The PDK used here is IHP SG13G2 with a modified .lib file: the timing, capacitance and power values were changed, while the .lef, .gds and wire RC files are unchanged. All results below are for the modified .lib, and differ from what the original PDK gives.

--- config.mk ---
export PLATFORM = ihp-sg13g2
export DESIGN_NAME = gb_lcd_transmitter
export DESIGN_NICKNAME = d
export VERILOG_FILES = /design/src/rtl/gb_lcd_pkg.sv /design/src/rtl/phase_timer.sv /design/src/rtl/gb_lcd_transmitter.sv
export SDC_FILE = /design/constraint.sdc
export NUM_CORES = 1
export LEC_CHECK = 0
export BUFFER_PORTS_ARGS = -buffer_cell sg13g2_buf_2
export CAP_MARGIN = 0
export CORE_AREA = 18 18 96 99
export DETAILED_ROUTE_END_ITERATION = 6
export DIE_AREA = 0 0 114 117
export GPL_ROUTABILITY_DRIVEN = 0
export GPL_TIMING_DRIVEN = 1
export LIB_FILES = /design/modified/sg13g2_stdcell_typ_1p20V_25C.lib
export PLACE_DENSITY = 0.71
export SYNTH_ARGS = -nofsm -noshare
export SYNTH_HDL_FRONTEND = slang
export SYNTH_SLANG_ARGS = --single-unit
--- constraint.sdc ---
create_clock -name clock -period 1.7 [get_ports clock]
set_input_delay 0.51 -clock clock [delete_from_list [all_inputs] [get_ports clock]]
set_output_delay 0.51 -clock clock [all_outputs]
set_load 0.01 [all_outputs]
--- src/rtl/gb_lcd_pkg.sv ---
// Shared types and constants for the Game Boy LCD pixel-bus transmitter.
package gb_lcd_pkg;

    localparam int GB_WIDTH  = 160;
    localparam int GB_HEIGHT = 144;

    typedef enum logic [1:0] {
        SHADE_WHITE = 2'b00,
        SHADE_LIGHT = 2'b01,
        SHADE_DARK  = 2'b10,
        SHADE_BLACK = 2'b11
    } shade_t;

    typedef enum logic [2:0] {
        ST_IDLE  = 3'd0,
        ST_VSYNC = 3'd1,
        ST_VGAP  = 3'd2,
        ST_SETUP = 3'd3,
        ST_LATCH = 3'd4,
        ST_HOLD  = 3'd5,
        ST_HSYNC = 3'd6,
        ST_HGAP  = 3'd7
    } lcd_state_t;

    // Bits for a down-counter that must hold (largest duration - 1).
    function automatic int phase_width(input int a, input int b, input int c, input int d);
        int m;
        m = a;
        if (b > m) m = b;
        if (c > m) m = c;
        if (d > m) m = d;
        if (m < 2) begin
            return 1;
        end else begin
            return $clog2(m);
        end
    endfunction

endpackage

--- src/rtl/phase_timer.sv ---
// Loadable down-counter shared by the latch, sync and gap phases.
// Loading N-1 makes the current phase last N cycles; done is high on the last one.
module phase_timer #(
    parameter int PH_W = 3
) (
    input  logic            clock,
    input  logic            reset,
    input  logic            load,
    input  logic [PH_W-1:0] load_value,
    output logic            done
);

    logic [PH_W-1:0] count_r;

    // Count down to zero and park there until the next load.
    always_ff @(posedge clock or negedge reset) begin
        if (!reset) begin
            count_r <= PH_W'(0);
        end else if (load) begin
            count_r <= load_value;
        end else if (count_r != PH_W'(0)) begin
            count_r <= count_r - PH_W'(1);
        end else begin
            count_r <= count_r;
        end
    end

    assign done = (count_r == PH_W'(0));

endmodule

--- src/rtl/gb_lcd_transmitter.sv ---
// Game Boy LCD pixel-bus transmitter: turns a 2-bit pixel stream into
// vsync / per-pixel data_latch / hsync framing. Strobes are registered
// decodes of the current state, so they trail the state by one cycle; this
// puts pixel_data one cycle ahead of each latch rise and keeps it stable for
// one cycle after each fall. px_ready tracks the state directly so the
// handshake lines up with SETUP.
module gb_lcd_transmitter
    import gb_lcd_pkg::*;
#(
    parameter int WIDTH        = GB_WIDTH,
    parameter int HEIGHT       = GB_HEIGHT,
    parameter int LATCH_CYCLES = 2,
    parameter int HSYNC_CYCLES = 4,
    parameter int VSYNC_CYCLES = 8,
    parameter int GAP_CYCLES   = 2
) (
    input  logic       clock,
    input  logic       reset,
    input  logic       enable,
    input  logic       px_valid,
    input  logic [1:0] px_data,
    output logic       px_ready,
    output logic [1:0] pixel_data,
    output logic       data_latch,
    output logic       hsync,
    output logic       vsync,
    output logic       frame_done,
    output logic       underflow
);

    localparam int PH_W = phase_width(LATCH_CYCLES, HSYNC_CYCLES, VSYNC_CYCLES, GAP_CYCLES);
    localparam logic [PH_W-1:0] LATCH_LOAD = PH_W'(LATCH_CYCLES - 1);
    localparam logic [PH_W-1:0] HSYNC_LOAD = PH_W'(HSYNC_CYCLES - 1);
    localparam logic [PH_W-1:0] VSYNC_LOAD = PH_W'(VSYNC_CYCLES - 1);
    localparam logic [PH_W-1:0] GAP_LOAD   = PH_W'(GAP_CYCLES - 1);
    localparam logic [7:0]      LAST_COL   = 8'(WIDTH - 1);
    localparam logic [7:0]      LAST_LINE  = 8'(HEIGHT - 1);

    lcd_state_t      state_r;
    lcd_state_t      state_s;
    logic [7:0]      col_r;
    logic [7:0]      line_r;
    logic            load_s;
    logic [PH_W-1:0] load_value_s;
    logic            phase_done_s;
    logic            handshake_s;
    logic            line_last_s;

    assign handshake_s = px_valid & px_ready;
    assign line_last_s = (line_r == LAST_LINE);

    phase_timer #(
        .PH_W(PH_W)
    ) u_phase_timer (
        .clock      (clock),
        .reset      (reset),
        .load       (load_s),
        .load_value (load_value_s),
        .done       (phase_done_s)
    );

    // Next-state logic and phase-timer loads for each timed state.
    always_comb begin
        state_s      = state_r;
        load_s       = 1'b0;
        load_value_s = PH_W'(0);
        case (state_r)
            ST_IDLE: begin
                if (enable) begin
                    state_s      = ST_VSYNC;
                    load_s       = 1'b1;
                    load_value_s = VSYNC_LOAD;
                end else begin
                    state_s = ST_IDLE;
                end
            end
            ST_VSYNC: begin
                if (phase_done_s) begin
                    state_s      = ST_VGAP;
                    load_s       = 1'b1;
                    load_value_s = GAP_LOAD;
                end else begin
                    state_s = ST_VSYNC;
                end
            end
            ST_VGAP: begin
                if (phase_done_s) begin
                    state_s = ST_SETUP;
                end else begin
                    state_s = ST_VGAP;
                end
            end
            ST_SETUP: begin
                if (handshake_s) begin
                    state_s      = ST_LATCH;
                    load_s       = 1'b1;
                    load_value_s = LATCH_LOAD;
                end else begin
                    state_s = ST_SETUP;
                end
            end
            ST_LATCH: begin
                if (phase_done_s) begin
                    state_s = ST_HOLD;
                end else begin
                    state_s = ST_LATCH;
                end
            end
            ST_HOLD: begin
                if (col_r == LAST_COL) begin
                    state_s      = ST_HSYNC;
                    load_s       = 1'b1;
                    load_value_s = HSYNC_LOAD;
                end else begin
                    state_s = ST_SETUP;
                end
            end
            ST_HSYNC: begin
                if (phase_done_s) begin
                    state_s      = ST_HGAP;
                    load_s       = 1'b1;
                    load_value_s = GAP_LOAD;
                end else begin
                    state_s = ST_HSYNC;
                end
            end
            ST_HGAP: begin
                if (!phase_done_s) begin
                    state_s = ST_HGAP;
                end else if (!line_last_s) begin
                    state_s = ST_SETUP;
                end else if (enable) begin
                    state_s      = ST_VSYNC;
                    load_s       = 1'b1;
                    load_value_s = VSYNC_LOAD;
                end else begin
                    state_s = ST_IDLE;
                end
            end
            default: begin
                state_s = ST_IDLE;
            end
        endcase
    end

    // State register.
    always_ff @(posedge clock or negedge reset) begin
        if (!reset) begin
            state_r <= ST_IDLE;
        end else begin
            state_r <= state_s;
        end
    end

    // Column and line position; line stops at the last line rather than wrapping.
    always_ff @(posedge clock or negedge reset) begin
        if (!reset) begin
            col_r  <= 8'd0;
            line_r <= 8'd0;
        end else begin
            case (state_r)
                ST_VSYNC: begin
                    col_r  <= 8'd0;
                    line_r <= 8'd0;
                end
                ST_HOLD: begin
                    col_r <= col_r + 8'd1;
                end
                ST_HSYNC: begin
                    col_r <= 8'd0;
                end
                ST_HGAP: begin
                    if (phase_done_s && !line_last_s) begin
                        line_r <= line_r + 8'd1;
                    end else begin
                        line_r <= line_r;
                    end
                end
                default: begin
                    col_r  <= col_r;
                    line_r <= line_r;
                end
            endcase
        end
    end

    // Pixel register: loads only on the handshake, cleared when returning to IDLE.
    always_ff @(posedge clock or negedge reset) begin
        if (!reset) begin
            pixel_data <= SHADE_WHITE;
        end else if (handshake_s) begin
            pixel_data <= px_data;
        end else if (state_s == ST_IDLE) begin
            pixel_data <= SHADE_WHITE;
        end else begin
            pixel_data <= pixel_data;
        end
    end

    // Sticky underflow: a SETUP cycle without a valid pixel.
    always_ff @(posedge clock or negedge reset) begin
        if (!reset) begin
            underflow <= 1'b0;
        end else if ((state_r == ST_SETUP) && !px_valid) begin
            underflow <= 1'b1;
        end else begin
            underflow <= underflow;
        end
    end

    // Registered strobes and ready, all decoded from a single state so they never overlap.
    always_ff @(posedge clock or negedge reset) begin
        if (!reset) begin
            px_ready   <= 1'b0;
            vsync      <= 1'b0;
            hsync      <= 1'b0;
            data_latch <= 1'b0;
            frame_done <= 1'b0;
        end else begin
            px_ready   <= (state_s == ST_SETUP);
            vsync      <= (state_r == ST_VSYNC);
            hsync      <= (state_r == ST_HSYNC);
            data_latch <= (state_r == ST_LATCH);
            frame_done <= (state_r == ST_HGAP) && phase_done_s && line_last_s;
        end
    end

endmodule

--- ihp-sg13g2_excerpts/config.mk ---
# Some lines of ihp-sg13g2/config.mk
# A value set with ?= is a default, which the design's own settings replace.
export DONT_USE_CELLS += \
sg13g2_lgcp_1 \
sg13g2_sighold \
sg13g2_slgcp_1 \
sg13g2_dfrbp_2
export MIN_ROUTING_LAYER    ?= Metal2
export MAX_ROUTING_LAYER    ?= Metal5
--- ihp-sg13g2_excerpts/tech.lef ---
# Some lines of ihp-sg13g2/lef/sg13g2_tech.lef
LAYER Metal2
  TYPE ROUTING ;
  DIRECTION VERTICAL ;
  PITCH 0.48 ;
  WIDTH 0.20 ;
END Metal2
LAYER Metal3
  TYPE ROUTING ;
  DIRECTION HORIZONTAL ;
  PITCH 0.42 ;
  WIDTH 0.20 ;
END Metal3
LAYER Metal4
  TYPE ROUTING ;
  DIRECTION VERTICAL ;
  PITCH 0.48 ;
  WIDTH 0.20 ;
END Metal4
LAYER Metal5
  TYPE ROUTING ;
  DIRECTION HORIZONTAL ;
  PITCH 0.42 ;
  WIDTH 0.20 ;
END Metal5
# Some lines of ihp-sg13g2/lef/sg13g2_stdcell.lef
SITE CoreSite
  CLASS CORE ;
  SIZE 0.48 BY 3.78 ;
END CoreSite
--- ihp-sg13g2_excerpts/setRC.tcl ---
# Some lines of ihp-sg13g2/setRC.tcl
# kohm/um and pF/um, for estimates until the routed wires are extracted.
set_layer_rc -layer Metal2 -resistance 2.53519E-03 -capacitance 1.69121E-04
set_layer_rc -layer Metal3 -resistance 1.54329E-03 -capacitance 1.82832E-04
set_layer_rc -layer Metal4 -resistance 6.31424E-04 -capacitance 1.66454E-04
set_layer_rc -layer Metal5 -resistance 6.84051E-04 -capacitance 8.57431E-05
set_wire_rc -signal -resistance 2.07259E-03 -capacitance 1.73072E-04
set_wire_rc -clock -resistance 2.48603E-03 -capacitance 1.44812E-04
--- ihp-sg13g2_excerpts/modified/cells.lib ---
/* modified .lib: these are not the original PDK's values */
/* Excerpt of the modified library that the flow read. It holds, for a selection of cell families,
   the type with the most instances after synthesis of run 1. Some cells of the worst setup path
   after layout of run 1 are included. Delay tables are given for some arcs of that path, cut to the
   rows and columns near its slews and loads. Where several tables fit an arc's edges, the slowest
   sets its delay; tables that set no delay on this path are left out. Further tables are examples,
   with their first few index points only. Other cells, attributes and tables are omitted. */
/* /design/modified/sg13g2_stdcell_typ_1p20V_25C.lib (modified) */
library (sg13g2_stdcell_typ_1p20V_25C) {
  delay_model : table_lookup;
  capacitive_load_unit (1,pf);
  leakage_power_unit : "1pW";
  time_unit : "1ns";
  voltage_unit : "1V";
  input_threshold_pct_fall : 50;
  input_threshold_pct_rise : 50;
  nom_voltage : 1.2;
  output_threshold_pct_fall : 50;
  output_threshold_pct_rise : 50;
  slew_lower_threshold_pct_fall : 20;
  slew_lower_threshold_pct_rise : 20;
  slew_upper_threshold_pct_fall : 80;
  slew_upper_threshold_pct_rise : 80;
  power_lut_template (POWER_7x7ds1) {
    variable_1 : input_transition_time;
    variable_2 : total_output_net_capacitance;
  }
  lu_table_template (TIMING_DELAY_7x7ds1) {
    variable_1 : input_net_transition;
    variable_2 : total_output_net_capacitance;
  }
  power_lut_template (passive_POWER_7x1ds1) {
    variable_1 : input_transition_time;
  }
  cell (sg13g2_a21oi_1) {
    area : 9.072;
    cell_leakage_power : 104.174;
    pin (Y) {
      direction : "output";
      function : "!((A1*A2)+B1)";
      timing () {
        related_pin : "B1";
        timing_sense : negative_unate;
        timing_type : combinational;
        when : "(A1 * !A2)";
        cell_fall (TIMING_DELAY_7x7ds1) {
          index_1 ("0.0186, 0.0966");
          index_2 ("0.001, 0.0234, 0.039");
          values ( \
            "0.0347273, 0.115991, 0.170165", \
            "0.0687157, 0.188016, 0.24692" \
          );
        }
      }
      internal_power () {
        related_pin : "B1";
        rise_power (POWER_7x7ds1) {
          index_1 ("0.0186, 0.0966, 0.174");
          index_2 ("0.001, 0.0234");
          values ( \
            "0.00194021, 0.00232732", \
            "0.00188878, 0.00211201", \
            "0.00202201, 0.00204578" \
          );
        }
      }
    }
    pin (A1) {
      direction : "input";
      capacitance : 0.00349615;
    }
    pin (A2) {
      direction : "input";
      capacitance : 0.00353741;
    }
    pin (B1) {
      direction : "input";
      capacitance : 0.00333882;
    }
  }
  cell (sg13g2_and2_1) {
    area : 9.072;
    cell_leakage_power : 130.73;
    pin (X) {
      direction : "output";
      function : "(A*B)";
    }
    pin (A) {
      direction : "input";
      capacitance : 0.00343246;
    }
    pin (B) {
      direction : "input";
      capacitance : 0.00342376;
    }
  }
  cell (sg13g2_and3_1) {
    area : 12.7008;
    pin (X) {
      direction : "output";
      function : "(A*B*C)";
      timing () {
        related_pin : "B";
        timing_sense : positive_unate;
        timing_type : combinational;
        cell_rise (TIMING_DELAY_7x7ds1) {
          index_1 ("0.0186, 0.0966");
          index_2 ("0.001, 0.0234, 0.039");
          values ( \
            "0.120908, 0.212978, 0.266786", \
            "0.158333, 0.251282, 0.305135" \
          );
        }
      }
    }
    pin (A) {
      direction : "input";
      capacitance : 0.00342322;
    }
    pin (B) {
      direction : "input";
      capacitance : 0.00339445;
    }
    pin (C) {
      direction : "input";
      capacitance : 0.00340535;
    }
  }
  cell (sg13g2_buf_1) {
    area : 7.2576;
    cell_leakage_power : 93.7694;
    pin (X) {
      direction : "output";
      function : "A";
      timing () {
        related_pin : "A";
        timing_sense : positive_unate;
        timing_type : combinational;
        cell_rise (TIMING_DELAY_7x7ds1) {
          index_1 ("0.174, 0.3294");
          index_2 ("0.001, 0.0234");
          values ( \
            "0.120394, 0.198104", \
            "0.154173, 0.235137" \
          );
        }
      }
    }
    pin (A) {
      direction : "input";
      capacitance : 0.00330455;
    }
  }
  cell (sg13g2_dfrbpq_1) {
    area : 48.9888;
    cell_leakage_power : 270.573;
    pin (Q) {
      direction : "output";
      function : "IQ";
      timing () {
        related_pin : "CLK";
        timing_sense : non_unate;
        timing_type : rising_edge;
        cell_rise (TIMING_DELAY_7x7ds1) {
          index_1 ("0.0186, 0.0966");
          index_2 ("0.001, 0.0234, 0.039");
          values ( \
            "0.167254, 0.237065, 0.283413", \
            "0.207455, 0.277881, 0.324353" \
          );
        }
      }
    }
    pin (CLK) {
      direction : "input";
      capacitance : 0.0034898;
      internal_power () {
        rise_power (passive_POWER_7x1ds1) {
          index_1 ("0.0186, 0.0966, 0.174");
          values ( \
            "0.00662808, 0.0063963, 0.00641214" \
          );
        }
      }
    }
    pin (D) {
      direction : "input";
      capacitance : 0.00178872;
    }
    pin (RESET_B) {
      direction : "input";
      capacitance : 0.00640919;
    }
    ff (IQ,IQN) {
      clear : "RESET_B'";
      clocked_on : "CLK";
      next_state : "D";
    }
  }
  cell (sg13g2_inv_1) {
    area : 5.4432;
    cell_leakage_power : 68.6735;
    pin (Y) {
      direction : "output";
      function : "!(A)";
      timing () {
        related_pin : "A";
        timing_sense : negative_unate;
        timing_type : combinational;
        cell_rise (TIMING_DELAY_7x7ds1) {
          index_1 ("0.0186, 0.0966");
          index_2 ("0.001, 0.0234, 0.039");
          values ( \
            "0.0220042, 0.0908397, 0.137107", \
            "0.0426217, 0.136296, 0.184406" \
          );
        }
      }
    }
    pin (A) {
      direction : "input";
      capacitance : 0.00341227;
    }
  }
  cell (sg13g2_mux2_1) {
    area : 18.144;
    cell_leakage_power : 194.608;
    pin (X) {
      direction : "output";
      function : "(!S*A0)+(S*A1)";
      timing () {
        related_pin : "A0";
        timing_sense : positive_unate;
        timing_type : combinational;
        cell_rise (TIMING_DELAY_7x7ds1) {
          index_1 ("0.0186, 0.0966");
          index_2 ("0.001, 0.0234");
          values ( \
            "0.103424, 0.195873", \
            "0.149915, 0.242799" \
          );
        }
      }
    }
    pin (A0) {
      direction : "input";
      capacitance : 0.00328105;
    }
    pin (A1) {
      direction : "input";
      capacitance : 0.00340384;
    }
    pin (S) {
      direction : "input";
      capacitance : 0.00595937;
    }
  }
  cell (sg13g2_nand2_1) {
    area : 7.2576;
    cell_leakage_power : 72.3086;
    pin (Y) {
      direction : "output";
      function : "!(A*B)";
    }
    pin (A) {
      direction : "input";
      capacitance : 0.0043289;
    }
    pin (B) {
      direction : "input";
      capacitance : 0.00446718;
    }
  }
  cell (sg13g2_nand3_1) {
    area : 9.072;
    pin (Y) {
      direction : "output";
      function : "!(A*B*C)";
      timing () {
        related_pin : "C";
        timing_sense : negative_unate;
        timing_type : combinational;
        cell_fall (TIMING_DELAY_7x7ds1) {
          index_1 ("0.0966, 0.174");
          index_2 ("0.001, 0.0234");
          values ( \
            "0.11605, 0.313268", \
            "0.139845, 0.350256" \
          );
        }
      }
    }
    pin (A) {
      direction : "input";
      capacitance : 0.00431965;
    }
    pin (B) {
      direction : "input";
      capacitance : 0.00451424;
    }
    pin (C) {
      direction : "input";
      capacitance : 0.00446876;
    }
  }
  cell (sg13g2_nor2_1) {
    area : 7.2576;
    cell_leakage_power : 58.0465;
    pin (Y) {
      direction : "output";
      function : "!(A+B)";
    }
    pin (A) {
      direction : "input";
      capacitance : 0.00383126;
    }
    pin (B) {
      direction : "input";
      capacitance : 0.00367802;
    }
  }
  cell (sg13g2_nor2b_1) {
    area : 9.072;
    pin (Y) {
      direction : "output";
      function : "!(A+!B_N)";
      timing () {
        related_pin : "B_N";
        timing_sense : positive_unate;
        timing_type : combinational;
        cell_rise (TIMING_DELAY_7x7ds1) {
          index_1 ("0.0966, 0.174");
          index_2 ("0.001, 0.0234");
          values ( \
            "0.142329, 0.31993", \
            "0.171435, 0.34928" \
          );
        }
      }
    }
    pin (A) {
      direction : "input";
      capacitance : 0.00368358;
    }
    pin (B_N) {
      direction : "input";
      capacitance : 0.00285507;
    }
  }
  cell (sg13g2_o21ai_1) {
    area : 9.072;
    cell_leakage_power : 84.8488;
    pin (Y) {
      direction : "output";
      function : "!((A1+A2)*B1)";
      timing () {
        related_pin : "A1";
        timing_sense : negative_unate;
        timing_type : combinational;
        cell_rise (TIMING_DELAY_7x7ds1) {
          index_1 ("0.0186, 0.0966, 0.174");
          index_2 ("0.001, 0.0234, 0.039");
          values ( \
            "0.082215, 0.275061, 0.40711", \
            "0.117278, 0.314919, 0.447317", \
            "0.140077, 0.349031, 0.481913" \
          );
        }
      }
      internal_power () {
        related_pin : "B1";
        rise_power (POWER_7x7ds1) {
          index_1 ("0.0186, 0.0966");
          index_2 ("0.001, 0.0234, 0.039");
          values ( \
            "0.00134639, 0.00175468, 0.00174862", \
            "0.00122446, 0.00156704, 0.00159802" \
          );
        }
      }
    }
    pin (A1) {
      direction : "input";
      capacitance : 0.00350641;
    }
    pin (A2) {
      direction : "input";
      capacitance : 0.00347422;
    }
    pin (B1) {
      direction : "input";
      capacitance : 0.00333802;
    }
  }
  cell (sg13g2_or3_1) {
    area : 12.7008;
    cell_leakage_power : 96.3192;
    pin (X) {
      direction : "output";
      function : "(A+B+C)";
      timing () {
        related_pin : "A";
        timing_sense : positive_unate;
        timing_type : combinational;
        cell_rise (TIMING_DELAY_7x7ds1) {
          index_1 ("0.0186, 0.0966, 0.174");
          index_2 ("0.001, 0.0234");
          values ( \
            "0.0781132, 0.159958", \
            "0.127585, 0.209907", \
            "0.161219, 0.244863" \
          );
        }
      }
    }
    pin (A) {
      direction : "input";
      capacitance : 0.00311308;
    }
    pin (B) {
      direction : "input";
      capacitance : 0.00303316;
    }
    pin (C) {
      direction : "input";
      capacitance : 0.0028837;
    }
  }
  cell (sg13g2_xor2_1) {
    area : 14.5152;
    cell_leakage_power : 99.8012;
    pin (X) {
      direction : "output";
      function : "(A^B)";
      timing () {
        related_pin : "A";
        timing_sense : non_unate;
        timing_type : combinational;
        cell_rise (TIMING_DELAY_7x7ds1) {
          index_1 ("0.0186, 0.0966, 0.174");
          index_2 ("0.001, 0.0234");
          values ( \
            "0.096311, 0.312694", \
            "0.143237, 0.366978", \
            "0.171954, 0.412673" \
          );
        }
      }
    }
    pin (A) {
      direction : "input";
      capacitance : 0.00735395;
    }
    pin (B) {
      direction : "input";
      capacitance : 0.00657358;
    }
  }
}
(results with the modified .lib)
Cells and area after synthesis of run 1, for the excerpt's cell types
Instances and area
  dfrbpq_1: count 30, area of all instances 1469.7 um2
  o21ai_1: count 18, area of all instances 163.3 um2
  nand2_1: count 15, area of all instances 108.9 um2
  a21oi_1: count 14, area of all instances 127.0 um2
  nand3_1: count 13, area of all instances 117.9 um2
  nor2_1: count 10, area of all instances 72.6 um2
  nor2b_1: count 9, area of all instances 81.6 um2
  inv_1: count 8, area of all instances 43.5 um2
  and2_1: count 6, area of all instances 54.4 um2
  xor2_1: count 5, area of all instances 72.6 um2
  buf_1: count 5, area of all instances 36.3 um2
  mux2_1: count 3, area of all instances 54.4 um2
  and3_1: count 3, area of all instances 38.1 um2
  or3_1: count 2, area of all instances 25.4 um2
  other types (13): count 40, area of all instances 424.5 um2
  total: count 181, area of all instances 2890.3 um2

Slew, load and delay along the final worst setup path of run 1
With extracted wires. A load is pins plus wire; the timer also models wire resistance, so a delay can differ from the table's value at that load.
Start of the path
  kind: reg2reg
  clock arrival at the launching flip-flop: 0.2858 ns
Arcs
  dfrbpq_1: pins CLK to Q, transitions rise to rise, input wire delay 0.0000 ns, input transition 0.0454 ns, fanout 5, output load 0.0265 pF, arc delay 0.2601 ns, arrival at the output 0.5459 ns
  nor2b_1: pins B_N to Y, transitions rise to rise, input wire delay 0.0003 ns, input transition 0.1212 ns, fanout 2, output load 0.0103 pF, arc delay 0.2252 ns, arrival at the output 0.7714 ns
  nand3_1: pins C to Y, transitions rise to fall, input wire delay 0.0000 ns, input transition 0.1509 ns, fanout 2, output load 0.0142 pF, arc delay 0.2540 ns, arrival at the output 1.0255 ns
  a221oi_1: pins A1 to Y, transitions fall to rise, input wire delay 0.0002 ns, input transition 0.2073 ns, fanout 1, output load 0.0052 pF, arc delay 0.3116 ns, arrival at the output 1.3373 ns
  buf_1: pins A to X, transitions rise to rise, input wire delay 0.0000 ns, input transition 0.2078 ns, fanout 2, output load 0.0107 pF, arc delay 0.1616 ns, arrival at the output 1.4990 ns
  and3_1: pins B to X, transitions rise to rise, input wire delay 0.0001 ns, input transition 0.0656 ns, fanout 2, output load 0.0087 pF, arc delay 0.1753 ns, arrival at the output 1.6743 ns
  a21oi_1: pins B1 to Y, transitions rise to fall, input wire delay 0.0001 ns, input transition 0.0675 ns, fanout 1, output load 0.0028 pF, arc delay 0.0647 ns, arrival at the output 1.7390 ns
End of the path
  arrival time: 1.7391 ns
  required time: 1.8542 ns
  path slack: 0.1151 ns

(results with the modified .lib)
==> results of run 1 <==
final timing paths:
path                                      start                        end  slack (ps)  depth (start not counted)
max                        col_r[2]$_DFFE_PN0P_  pixel_data[1]$_DFFE_PN0P_         120                          6
min                        col_r[7]$_DFFE_PN0P_       col_r[7]$_DFFE_PN0P_         340                          1
max reg2reg                col_r[2]$_DFFE_PN0P_  pixel_data[1]$_DFFE_PN0P_         120                          6
min reg2reg                col_r[7]$_DFFE_PN0P_       col_r[7]$_DFFE_PN0P_         340                          1
max in group asynchronous                 reset  pixel_data[0]$_DFFE_PN0P_         790                          2
min in group asynchronous                 reset       col_r[6]$_DFFE_PN0P_         510                          1
final cells by class:
type | instances | area (um2) | area share
clock buffer | 11 | 149 | 0.0438
inverter | 8 | 43.5 | 0.0128
multi-input combinational | 137 | 1340 | 0.394
sequential | 30 | 1480 | 0.434
timing repair buffer | 47 | 394 | 0.116
registers in the layout (all words and copies together), names as in the netlist:
register               flops
col_r                      8
line_r                     8
state_r                    3
u_phase_timer.count_r      3
pixel_data                 2
data_latch                 1
frame_done                 1
hsync                      1
px_ready                   1
underflow                  1
vsync                      1
metal layers:
layer	vias up	part of all wire	track usage
Metal4	2	0.045	0.00277
Metal2	622	0.56	0.148
Metal5	-	0.00039	0
Metal1	769	-	-
Metal3	45	0.40	0.0867
critical path, stage by stage, from the launching register on:
cell and delay, ps:
dfrbpq_1 260, nor2b_1 230, nand3_1 250, a221oi_1 310, buf_1 160, and3_1 180, a21oi_1 60
logic make-up after synthesis:
group	count (synthesis)
AND/OR/NAND/NOR	93
AO/OA/AOI/OAI	36
flip-flops	30
XOR/XNOR	5
multiplexers	3
buffers and inverters	14
cells in the final DEF (no fill, tap or decap), drive strengths merged, types with 3 or more instances in the layout:
cell type	synthesis	final
buf	6	58
dfrbpq	30	30
o21ai	18	18
nand2	15	15
a21oi	14	14
nand3	13	13
nor2	11	11
nor3	10	10
nor2b	9	9
nand4	9	9
inv	8	8
nand2b	7	7
and2	6	6
xor2	5	5
and3	3	3
mux2	3	3
stage by stage:
stage          total power, mW  TNS, ps  area, um2  std cells  setup slack [ps]
2_1_floorplan             1.23        0       2890        181              60.0
3_3_place_gp              1.44     -452       3170        213              -149
3_5_place_dp              1.48     -687       3170        213              -206
4_1_cts                   1.85        0       3330        226              27.9
5_1_grt                   2.00        0       3400        233              5.96
6_report                  1.86        0       3400        233               115
power groups by stage:
| stage | logic [mW] | clock network, mW | registers, mW |
|---|---|---|---|
| after floorplan | 0.443 | 0 | 0.791 |
| after global placement | 0.648 | 0 | 0.797 |
| after detailed placement | 0.675 | 0 | 0.801 |
| after CTS | 0.679 | 0.376 | 0.793 |
| after global routing | 0.781 | 0.409 | 0.812 |
| final | 0.692 | 0.366 | 0.799 |
repair_timing:
action,in CTS,in global routing
cloned,0,0
setup buffers,2,7
pin swaps,1,7
resized for setup,0,5
endpoints found under the setup margin,1,14
==> impl_metrics.py, run 1 <==
metrics = {
    "route": {
        "wl_metal4_um": 230,
        "dr.pass1.iters": 4,
        "wl_metal2_um": 2870,
        "wl_metal3_um": 2030,
        "wl_per_cell_um": 22.0,
        "first_iter_violations": 171,
        "routed_wl_um": 5130,
        "drc": 0,
        "final_antenna_net_count": 0,
        "viasPerCell": 6.17,
        "dr_total_vias": 1438,
    },
    "pwr": {
        "combPwrFrac": 0.373,
        "p_int_mw": 1.08,
        "switching_share": 0.420,
        "p_clk_frac": 0.197,
        "seqPwrFrac": 0.430,
        "ir_drop_mv": 4.45,
        "power_density_nw_per_um2": 546,
        "p_leak_nw": 125,
        "p_sw_mw": 0.780,
    },
    "die": {
        "io_pins": 14,
        "initial_core_util": 0.468,
        "fp.dieW_um": 114,
        "dieArea_um2": 13300,
        "rows": 21,
        "tap-cell-count": 0,
        "core_area_um2": 6170,
        "dieHeight_um": 117,
    },
    "logic_synthesis": {
        "synth-simple-area-share": 0.299,
        "synth-xor-area-share": 0.0251,
        "synth_cell_type_count": 27,
        "syn_inst": 181,
        "synth_most_common_cell": "dfrbpq_1",
        "synthTopCellsByCount": "dfrbpq_1 (30), o21ai_1 (18), nand2_1 (15)",
        "avgSynthCellArea_um2": 16.0,
        "synth_flop_cell": "dfrbpq_1",
        "synth-seq-area-share": 0.508,
        "synth_compound_area_frac": 0.118,
        "synth_largest_area_cell": "dfrbpq_1",
        "synth_nets": 187,
        "ys_ff_latch": 30,
        "syn-cell-area_um2": 2890,
        "ys_warn_count": 1,
        "synth_comb_area_leader": "simple AND/OR/NAND/NOR gates",
        "synth_top_area_frac": 0.508,
        "synthTopCellsByArea": "dfrbpq_1 (51%), o21ai_1 (5.6%), a21oi_1 (4.4%)",
        "synth.mux.area_fraction": 0.0188,
    },
    "finish": {
        "nets": 239,
        "final.fill_count": 352,
        "fin_util": 0.551,
        "diodes": 0,
        "drive_gt1_frac": 0.150,
        "area_growth_pct": 17.6,
    },
    "clock_network": {
        "clk_latency_ps": 290,
        "cts_tree": "done",
        "numCtsBuffers": 9,
        "clock-sinks": 30,
        "path_clk_slew_ps": 50,
        "postCtsHoldBufs": 0,
        "htreeDepth": 3,
        "cts.path.max_buffers": 2,
        "cts-root-buf": "buf_4",
    },
    "global_routing": {
        "antenna_found_initial": 0,
        "grt_overflow": 0,
        "grt_max_degree": 9,
        "grt_pass1_wl_um": 8630,
        "grt_pass1_vias": 1431,
        "grt.total_usage": 0.0579,
    },
    "sta": {
        "rsz0062_at_grt": "false",
        "setup_viol": 0,
        "worst_slew_margin_rel": 0.874,
        "slew_violations": 0,
        "clock.fmax_mhz": 631,
        "min_period_ps": 1580,
        "finClkSkew_ps": 7.27,
        "drv_fanout": 0,
        "finalCritPeriodShare": 0.932,
        "timing.hold.ws_ps": 340,
        "tightest_slew_ps": 315,
        "hold_viol": 0,
    },
    "setup_path": {
        "required_ps": 1850,
        "worst-endpoint-arrival_ps": 1740,
        "cp_max_fo": 5,
        "critical_path_class": "reg -> reg",
        "endpoint_kind": "flip-flop",
        "worstSetupStartpointType": "flip-flop",
    },
    "placed_design": {
        "dp_hpwl_um": 3940,
        "port_buffers": 13,
    },
    "job": {
        "drv_cap": 0,
    },
    "hold_path": {
        "hp-class": "reg -> reg",
    },
    "outcome": {
        "status": "finished, final reports clean",
    },
}
Note: power is estimated with default switching activity, not from simulation.
==> run 2, diff against run 1 <==
--- a/config.mk
+++ b/config.mk
@@ -7,13 +7,13 @@
 export LEC_CHECK = 0
 export BUFFER_PORTS_ARGS = -buffer_cell sg13g2_buf_2
 export CAP_MARGIN = 0
-export CORE_AREA = 18 18 96 99
+export CORE_AREA = 18 18 105 108
 export DETAILED_ROUTE_END_ITERATION = 6
-export DIE_AREA = 0 0 114 117
+export DIE_AREA = 0 0 123 126
 export GPL_ROUTABILITY_DRIVEN = 0
 export GPL_TIMING_DRIVEN = 1
 export LIB_FILES = /design/modified/sg13g2_stdcell_typ_1p20V_25C.lib
-export PLACE_DENSITY = 0.71
+export RECOVER_POWER = 25
 export SYNTH_ARGS = -nofsm -noshare
 export SYNTH_HDL_FRONTEND = slang
 export SYNTH_SLANG_ARGS = --single-unit
(results with the modified .lib)
==> run 2 against run 1 <==
Sequential power fell by 3.3%. Wire length fell by 5.6%. Combinational power fell by 0.6%. Largest cell class unchanged. Global-route usage fell by 1.0 points. Critical path depth did not move. Largest power group unchanged. First-iteration DRC count fell by 45%. Cell count rose by 2.6%.
==> impl_metrics.py, run 2 (synthesized netlist as in run 1, its figures left out) <==
metrics = {
    "hold_path": {
        "hp-class": "reg -> reg",
    },
    "sta": {
        "worst_slew_margin_rel": 0.878,
        "finalSetupTns_ps": 0,
        "finalCritPeriodShare": 0.937,
        "tightest_slew_ps": 305,
        "drv_fanout": 0,
        "setup_viol": 0,
        "hold_viol": 0,
        "finClkSkew_ps": 4.90,
        "fin_ws_ps": 107,
        "clock.fmax_mhz": 628,
        "min_period_ps": 1590,
        "slew_violations": 0,
        "rsz0062_at_grt": "false",
    },
    "route": {
        "final_antenna_net_count": 0,
        "drc": 0,
        "wl_per_cell_um": 20.3,
        "viasPerCell": 5.95,
        "dr_total_vias": 1421,
        "routed_wl_um": 4850,
        "first_iter_violations": 94,
        "dr.pass1.iters": 4,
    },
    "global_routing": {
        "antenna_found_initial": 0,
        "grt_pass1_vias": 1423,
        "grt.total_usage": 0.0479,
        "grt_overflow": 0,
        "grt_max_degree": 9,
        "grt_pass1_wl_um": 8190,
    },
    "finish": {
        "final.fill_count": 467,
        "drive_gt1_frac": 0.138,
        "stdcell_count": 239,
        "final_cell_mix": "buf_1 (35), dfrbpq_1 (30), buf_2 (20)",
        "diodes": 0,
        "final_common_cell": "buf_1",
        "area_growth_pct": 18.6,
        "nets": 245,
        "final_area_um2": 3430,
        "top_regs": "col_r: 8 flops, line_r: 8 flops",
    },
    "clock_network": {
        "cts_tree": "done",
        "path_clk_slew_ps": 50,
        "numCtsBuffers": 9,
        "clock-sinks": 30,
        "cts-root-buf": "buf_4",
        "htreeDepth": 3,
        "clk_latency_ps": 290,
        "postCtsHoldBufs": 0,
        "cts.path.max_buffers": 2,
    },
    "job": {
        "drv_cap": 0,
    },
    "setup_path": {
        "cp_max_fo": 5,
        "endpoint_kind": "flip-flop",
        "critical_path_class": "reg -> reg",
        "worst-endpoint-arrival_ps": 1750,
        "required_ps": 1850,
        "worstSetupStartpointType": "flip-flop",
    },
    "placed_design": {
        "dp_hpwl_um": 3740,
        "place_area_um2": 3250,
        "port_buffers": 13,
        "dp.cells": 225,
        "post-place-ws_ps": -239,
    },
    "die": {
        "io_pins": 14,
        "dieHeight_um": 126,
        "rows": 23,
        "fp.dieW_um": 123,
        "core_area_um2": 7510,
        "dieArea_um2": 15500,
        "initial_core_util": 0.385,
        "tap-cell-count": 0,
    },
    "pwr": {
        "p_total_mw": 1.82,
        "p_clk_frac": 0.199,
        "ir_drop_mv": 4.20,
        "p_leak_nw": 176,
        "switching_share": 0.418,
        "p_int_mw": 1.06,
        "seqPwrFrac": 0.424,
        "power_density_nw_per_um2": 532,
        "combPwrFrac": 0.377,
        "p_sw_mw": 0.763,
    },
    "outcome": {
        "status": "finished, final reports clean",
    },
}
## run 2: changes by cell type in the layout (fill, tap and decap cells not counted)
cell	delta
dfrbpq_1	+3
buf_4	-1
buf_8	-1
buf_2	+2
nor4_2	+1
nor4_1	-1
buf_1	+6
dfrbpq_2	-3
## run 2: worst max-delay path, cell delays in order (launching register included)
cell and delay (ps):
dfrbpq_1 210, buf_1 130, or3_1 250, nor3_2 260, nand4_1 270, xor2_1 240, nor2_1 90
## run 2: area by class of cell
cell class / count / area (um2) / share of cell area
inverters: 8 / 43.5 / 0.0127
clock buffers: 11 / 149 / 0.0434
multi-input cells: 137 / 1350 / 0.394
flip-flops and latches: 30 / 1470 / 0.429
repair buffers: 53 / 417 / 0.122
## run 2: timing repair
action,4_1_cts,5_1_grt
setup buffers,2,1
setup endpoints to repair,3,6
pin swaps,1,6
gates resized for setup,0,5
## run 2: metal layers
layer,GRT usage,part of all wire,vias up,wire [um]
Metal1,-,-,777,-
Metal2,0.119,0.52,614,2500
Metal3,0.0778,0.45,30,2200
Metal4,0,0.031,0,148
Metal5,0,0,-,0
## run 2: final timing paths
| check | startpoint | endpoint | slack, ps | depth (start not counted) |
|---|---|---|---|---|
| worst max-delay path | u_phase_timer.count_r[2]$_DFFE_PN0P_ | line_r[7]$_DFFE_PN0P_ | 110 | 6 |
| worst min register to register | col_r[7]$_DFFE_PN0P_ | col_r[7]$_DFFE_PN0P_ | 340 | 1 |
| worst max register to register | u_phase_timer.count_r[2]$_DFFE_PN0P_ | line_r[7]$_DFFE_PN0P_ | 110 | 6 |
| worst min-delay path | col_r[7]$_DFFE_PN0P_ | col_r[7]$_DFFE_PN0P_ | 340 | 1 |
| max in group asynchronous | reset | line_r[4]$_DFFE_PN0P_ | 480 | 3 |
| min in group asynchronous | reset | col_r[3]$_DFFE_PN0P_ | 620 | 1 |
## run 2: per-stage QoR
stage	hold WS [ps]	utilization
after floorplan	313	-
final	344	0.457
after CTS	348	0.455
after global routing	380	0.457
after global placement	335	0.433
after detailed placement	338	0.433
## run 2: power groups by stage
stage | registers (mW) | logic (mW) | clock network, mW
3_3_place_gp | 0.779 | 0.674 | 0
4_1_cts | 0.770 | 0.687 | 0.378
6_report | 0.773 | 0.688 | 0.363
2_1_floorplan | 0.791 | 0.443 | 0
5_1_grt | 0.785 | 0.780 | 0.406
3_5_place_dp | 0.778 | 0.678 | 0
==> run 3, diff against run 2 <==
==> constraint.sdc (replaced) <==
create_clock -name clock -period 1.6 [get_ports clock]
set_input_delay 0.48 -clock clock [delete_from_list [all_inputs] [get_ports clock]]
set_output_delay 0.48 -clock clock [all_outputs]
set_load 0.01 [all_outputs]
(results with the modified .lib)
==> run 3 against run 2 <==
Cell count grew 6.3%. Die area unchanged. Sequential cell count unchanged. Largest power group unchanged. Register-to-register slack worse by 70 ps. Worst hold slack better by 7.4 ps.
==> impl_metrics.py, run 3 (synthesized netlist as in run 1, its figures left out) <==
metrics = {
    "global_routing": {
        "grt_overflow": 0,
        "grt_max_degree": 9,
        "grt_pass1_vias": 1497,
        "grt.total_usage": 0.0490,
        "grt_pass1_wl_um": 8450,
        "antenna_found_initial": 0,
    },
    "placed_design": {
        "post-place-ws_ps": -262,
        "place_area_um2": 3320,
        "dp_hpwl_um": 3950,
        "port_buffers": 13,
        "dp.cells": 235,
    },
    "sta": {
        "drv_fanout": 0,
        "tightest_slew_ps": 336,
        "setup_viol": 0,
        "hold_viol": 0,
        "finalCritPeriodShare": 0.994,
        "rsz0062_at_grt": "true",
        "min_period_ps": 1590,
        "finalSetupTns_ps": 0,
        "clock.fmax_mhz": 629,
        "finClkSkew_ps": 7.63,
        "slew_violations": 0,
        "fin_ws_ps": 9.27,
        "worst_slew_margin_rel": 0.866,
    },
    "clock_network": {
        "clk_latency_ps": 290,
        "htreeDepth": 3,
        "numCtsBuffers": 9,
        "postCtsHoldBufs": 0,
        "cts_tree": "done",
        "cts-root-buf": "buf_4",
        "clock-sinks": 30,
        "cts.path.max_buffers": 2,
        "path_clk_slew_ps": 50,
    },
    "route": {
        "wl_metal2_um": 2670,
        "dr_total_vias": 1465,
        "wl_metal4_um": 173,
        "first_iter_violations": 67,
        "viasPerCell": 5.77,
        "wl_per_cell_um": 20.1,
        "drc": 0,
        "final_antenna_net_count": 0,
        "routed_wl_um": 5100,
        "dr.pass1.iters": 4,
        "wl_metal3_um": 2260,
    },
    "setup_path": {
        "worstSetupStartpointType": "primary input",
        "critical_path_class": "in -> reg",
        "r2r_cells": 5,
        "endpoint_kind": "flip-flop",
        "cp_max_fo": 2,
        "worst-endpoint-arrival_ps": 1750,
        "required_ps": 1760,
    },
    "pwr": {
        "p_leak_nw": 171,
        "power_density_nw_per_um2": 553,
        "ir_drop_mv": 3.33,
        "p_total_mw": 2.01,
    },
    "finish": {
        "final_common_cell": "buf_1",
        "nets": 260,
        "drive_gt1_frac": 0.205,
        "top_regs": "col_r: 8 flops, line_r: 8 flops",
        "final.fill_count": 453,
        "area_growth_pct": 25.8,
        "final_cell_mix": "buf_1 (45), buf_2 (23), dfrbpq_1 (21)",
        "diodes": 0,
        "stdcell_count": 254,
        "final_area_um2": 3640,
    },
    "die": {
        "fp.dieW_um": 123,
        "dieArea_um2": 15500,
        "initial_core_util": 0.385,
        "tap-cell-count": 0,
        "core_area_um2": 7510,
        "io_pins": 14,
        "rows": 23,
        "dieHeight_um": 126,
    },
    "job": {
        "drv_cap": 0,
    },
    "hold_path": {
        "hp-class": "reg -> reg",
        "worstHoldPathCells": 1,
    },
    "outcome": {
        "status": "finished, final reports clean",
    },
}
==> run 3: worst max-delay path: stages <==
cell	delay, ps
buf_16	70
nor4_2	200
nand4_1	240
a221oi_1	410
and3_1	280
a21oi_2	70
==> run 3: repair_timing <==
| item | in CTS | in global routing |
|---|---|---|
| pin swaps | 1 | 15 |
| gates resized for setup | 0 | 23 |
| setup buffers | 1 | 7 |
| endpoints found under the setup margin | 4 | 14 |
==> run 3: worst paths after layout <==
| kind | start | to | slack, ps |
|---|---|---|---|
| setup / recovery | enable | pixel_data[1]$_DFFE_PN0P_ | 9 |
| hold / removal | col_r[7]$_DFFE_PN0P_ | col_r[7]$_DFFE_PN0P_ | 350 |
| setup reg to reg | line_r[3]$_DFFE_PN0P_ | pixel_data[1]$_DFFE_PN0P_ | 40 |
| hold reg to reg | col_r[7]$_DFFE_PN0P_ | col_r[7]$_DFFE_PN0P_ | 350 |
| max in group asynchronous | reset | col_r[1]$_DFFE_PN0P_ | 620 |
| min in group asynchronous | reset | vsync$_DFF_PN0_ | 590 |
==> run 3: per-stage QoR <==
stage           util  hold slack (ps)
3_5_place_dp   0.443              340
2_1_floorplan      -              313
4_1_cts        0.464              355
3_3_place_gp   0.443              336
5_1_grt        0.484              374
6_report       0.484              352
==> run 3: layer usage <==
layer | vias to the layer above | share of wire | track usage
Metal1 | 816 | - | -
Metal5 | - | 0 | 0
Metal4 | 0 | 0.034 | 0
Metal3 | 25 | 0.44 | 0.0773
Metal2 | 624 | 0.52 | 0.125
==> run 3: report_power, final <==
part / switching [mW] / internal [mW]
clock network: 0.210 / 0.174
registers: 0.0889 / 0.736
logic: 0.534 / 0.270
==> run 3: layout make-up <==
type / instances / area, um2 / area share
clock buffers: 11 / 149 / 0.0409
inverters: 8 / 43.5 / 0.0120
multi-input cells: 137 / 1370 / 0.377
flip-flops and latches: 30 / 1490 / 0.409
repair buffers: 68 / 586 / 0.161
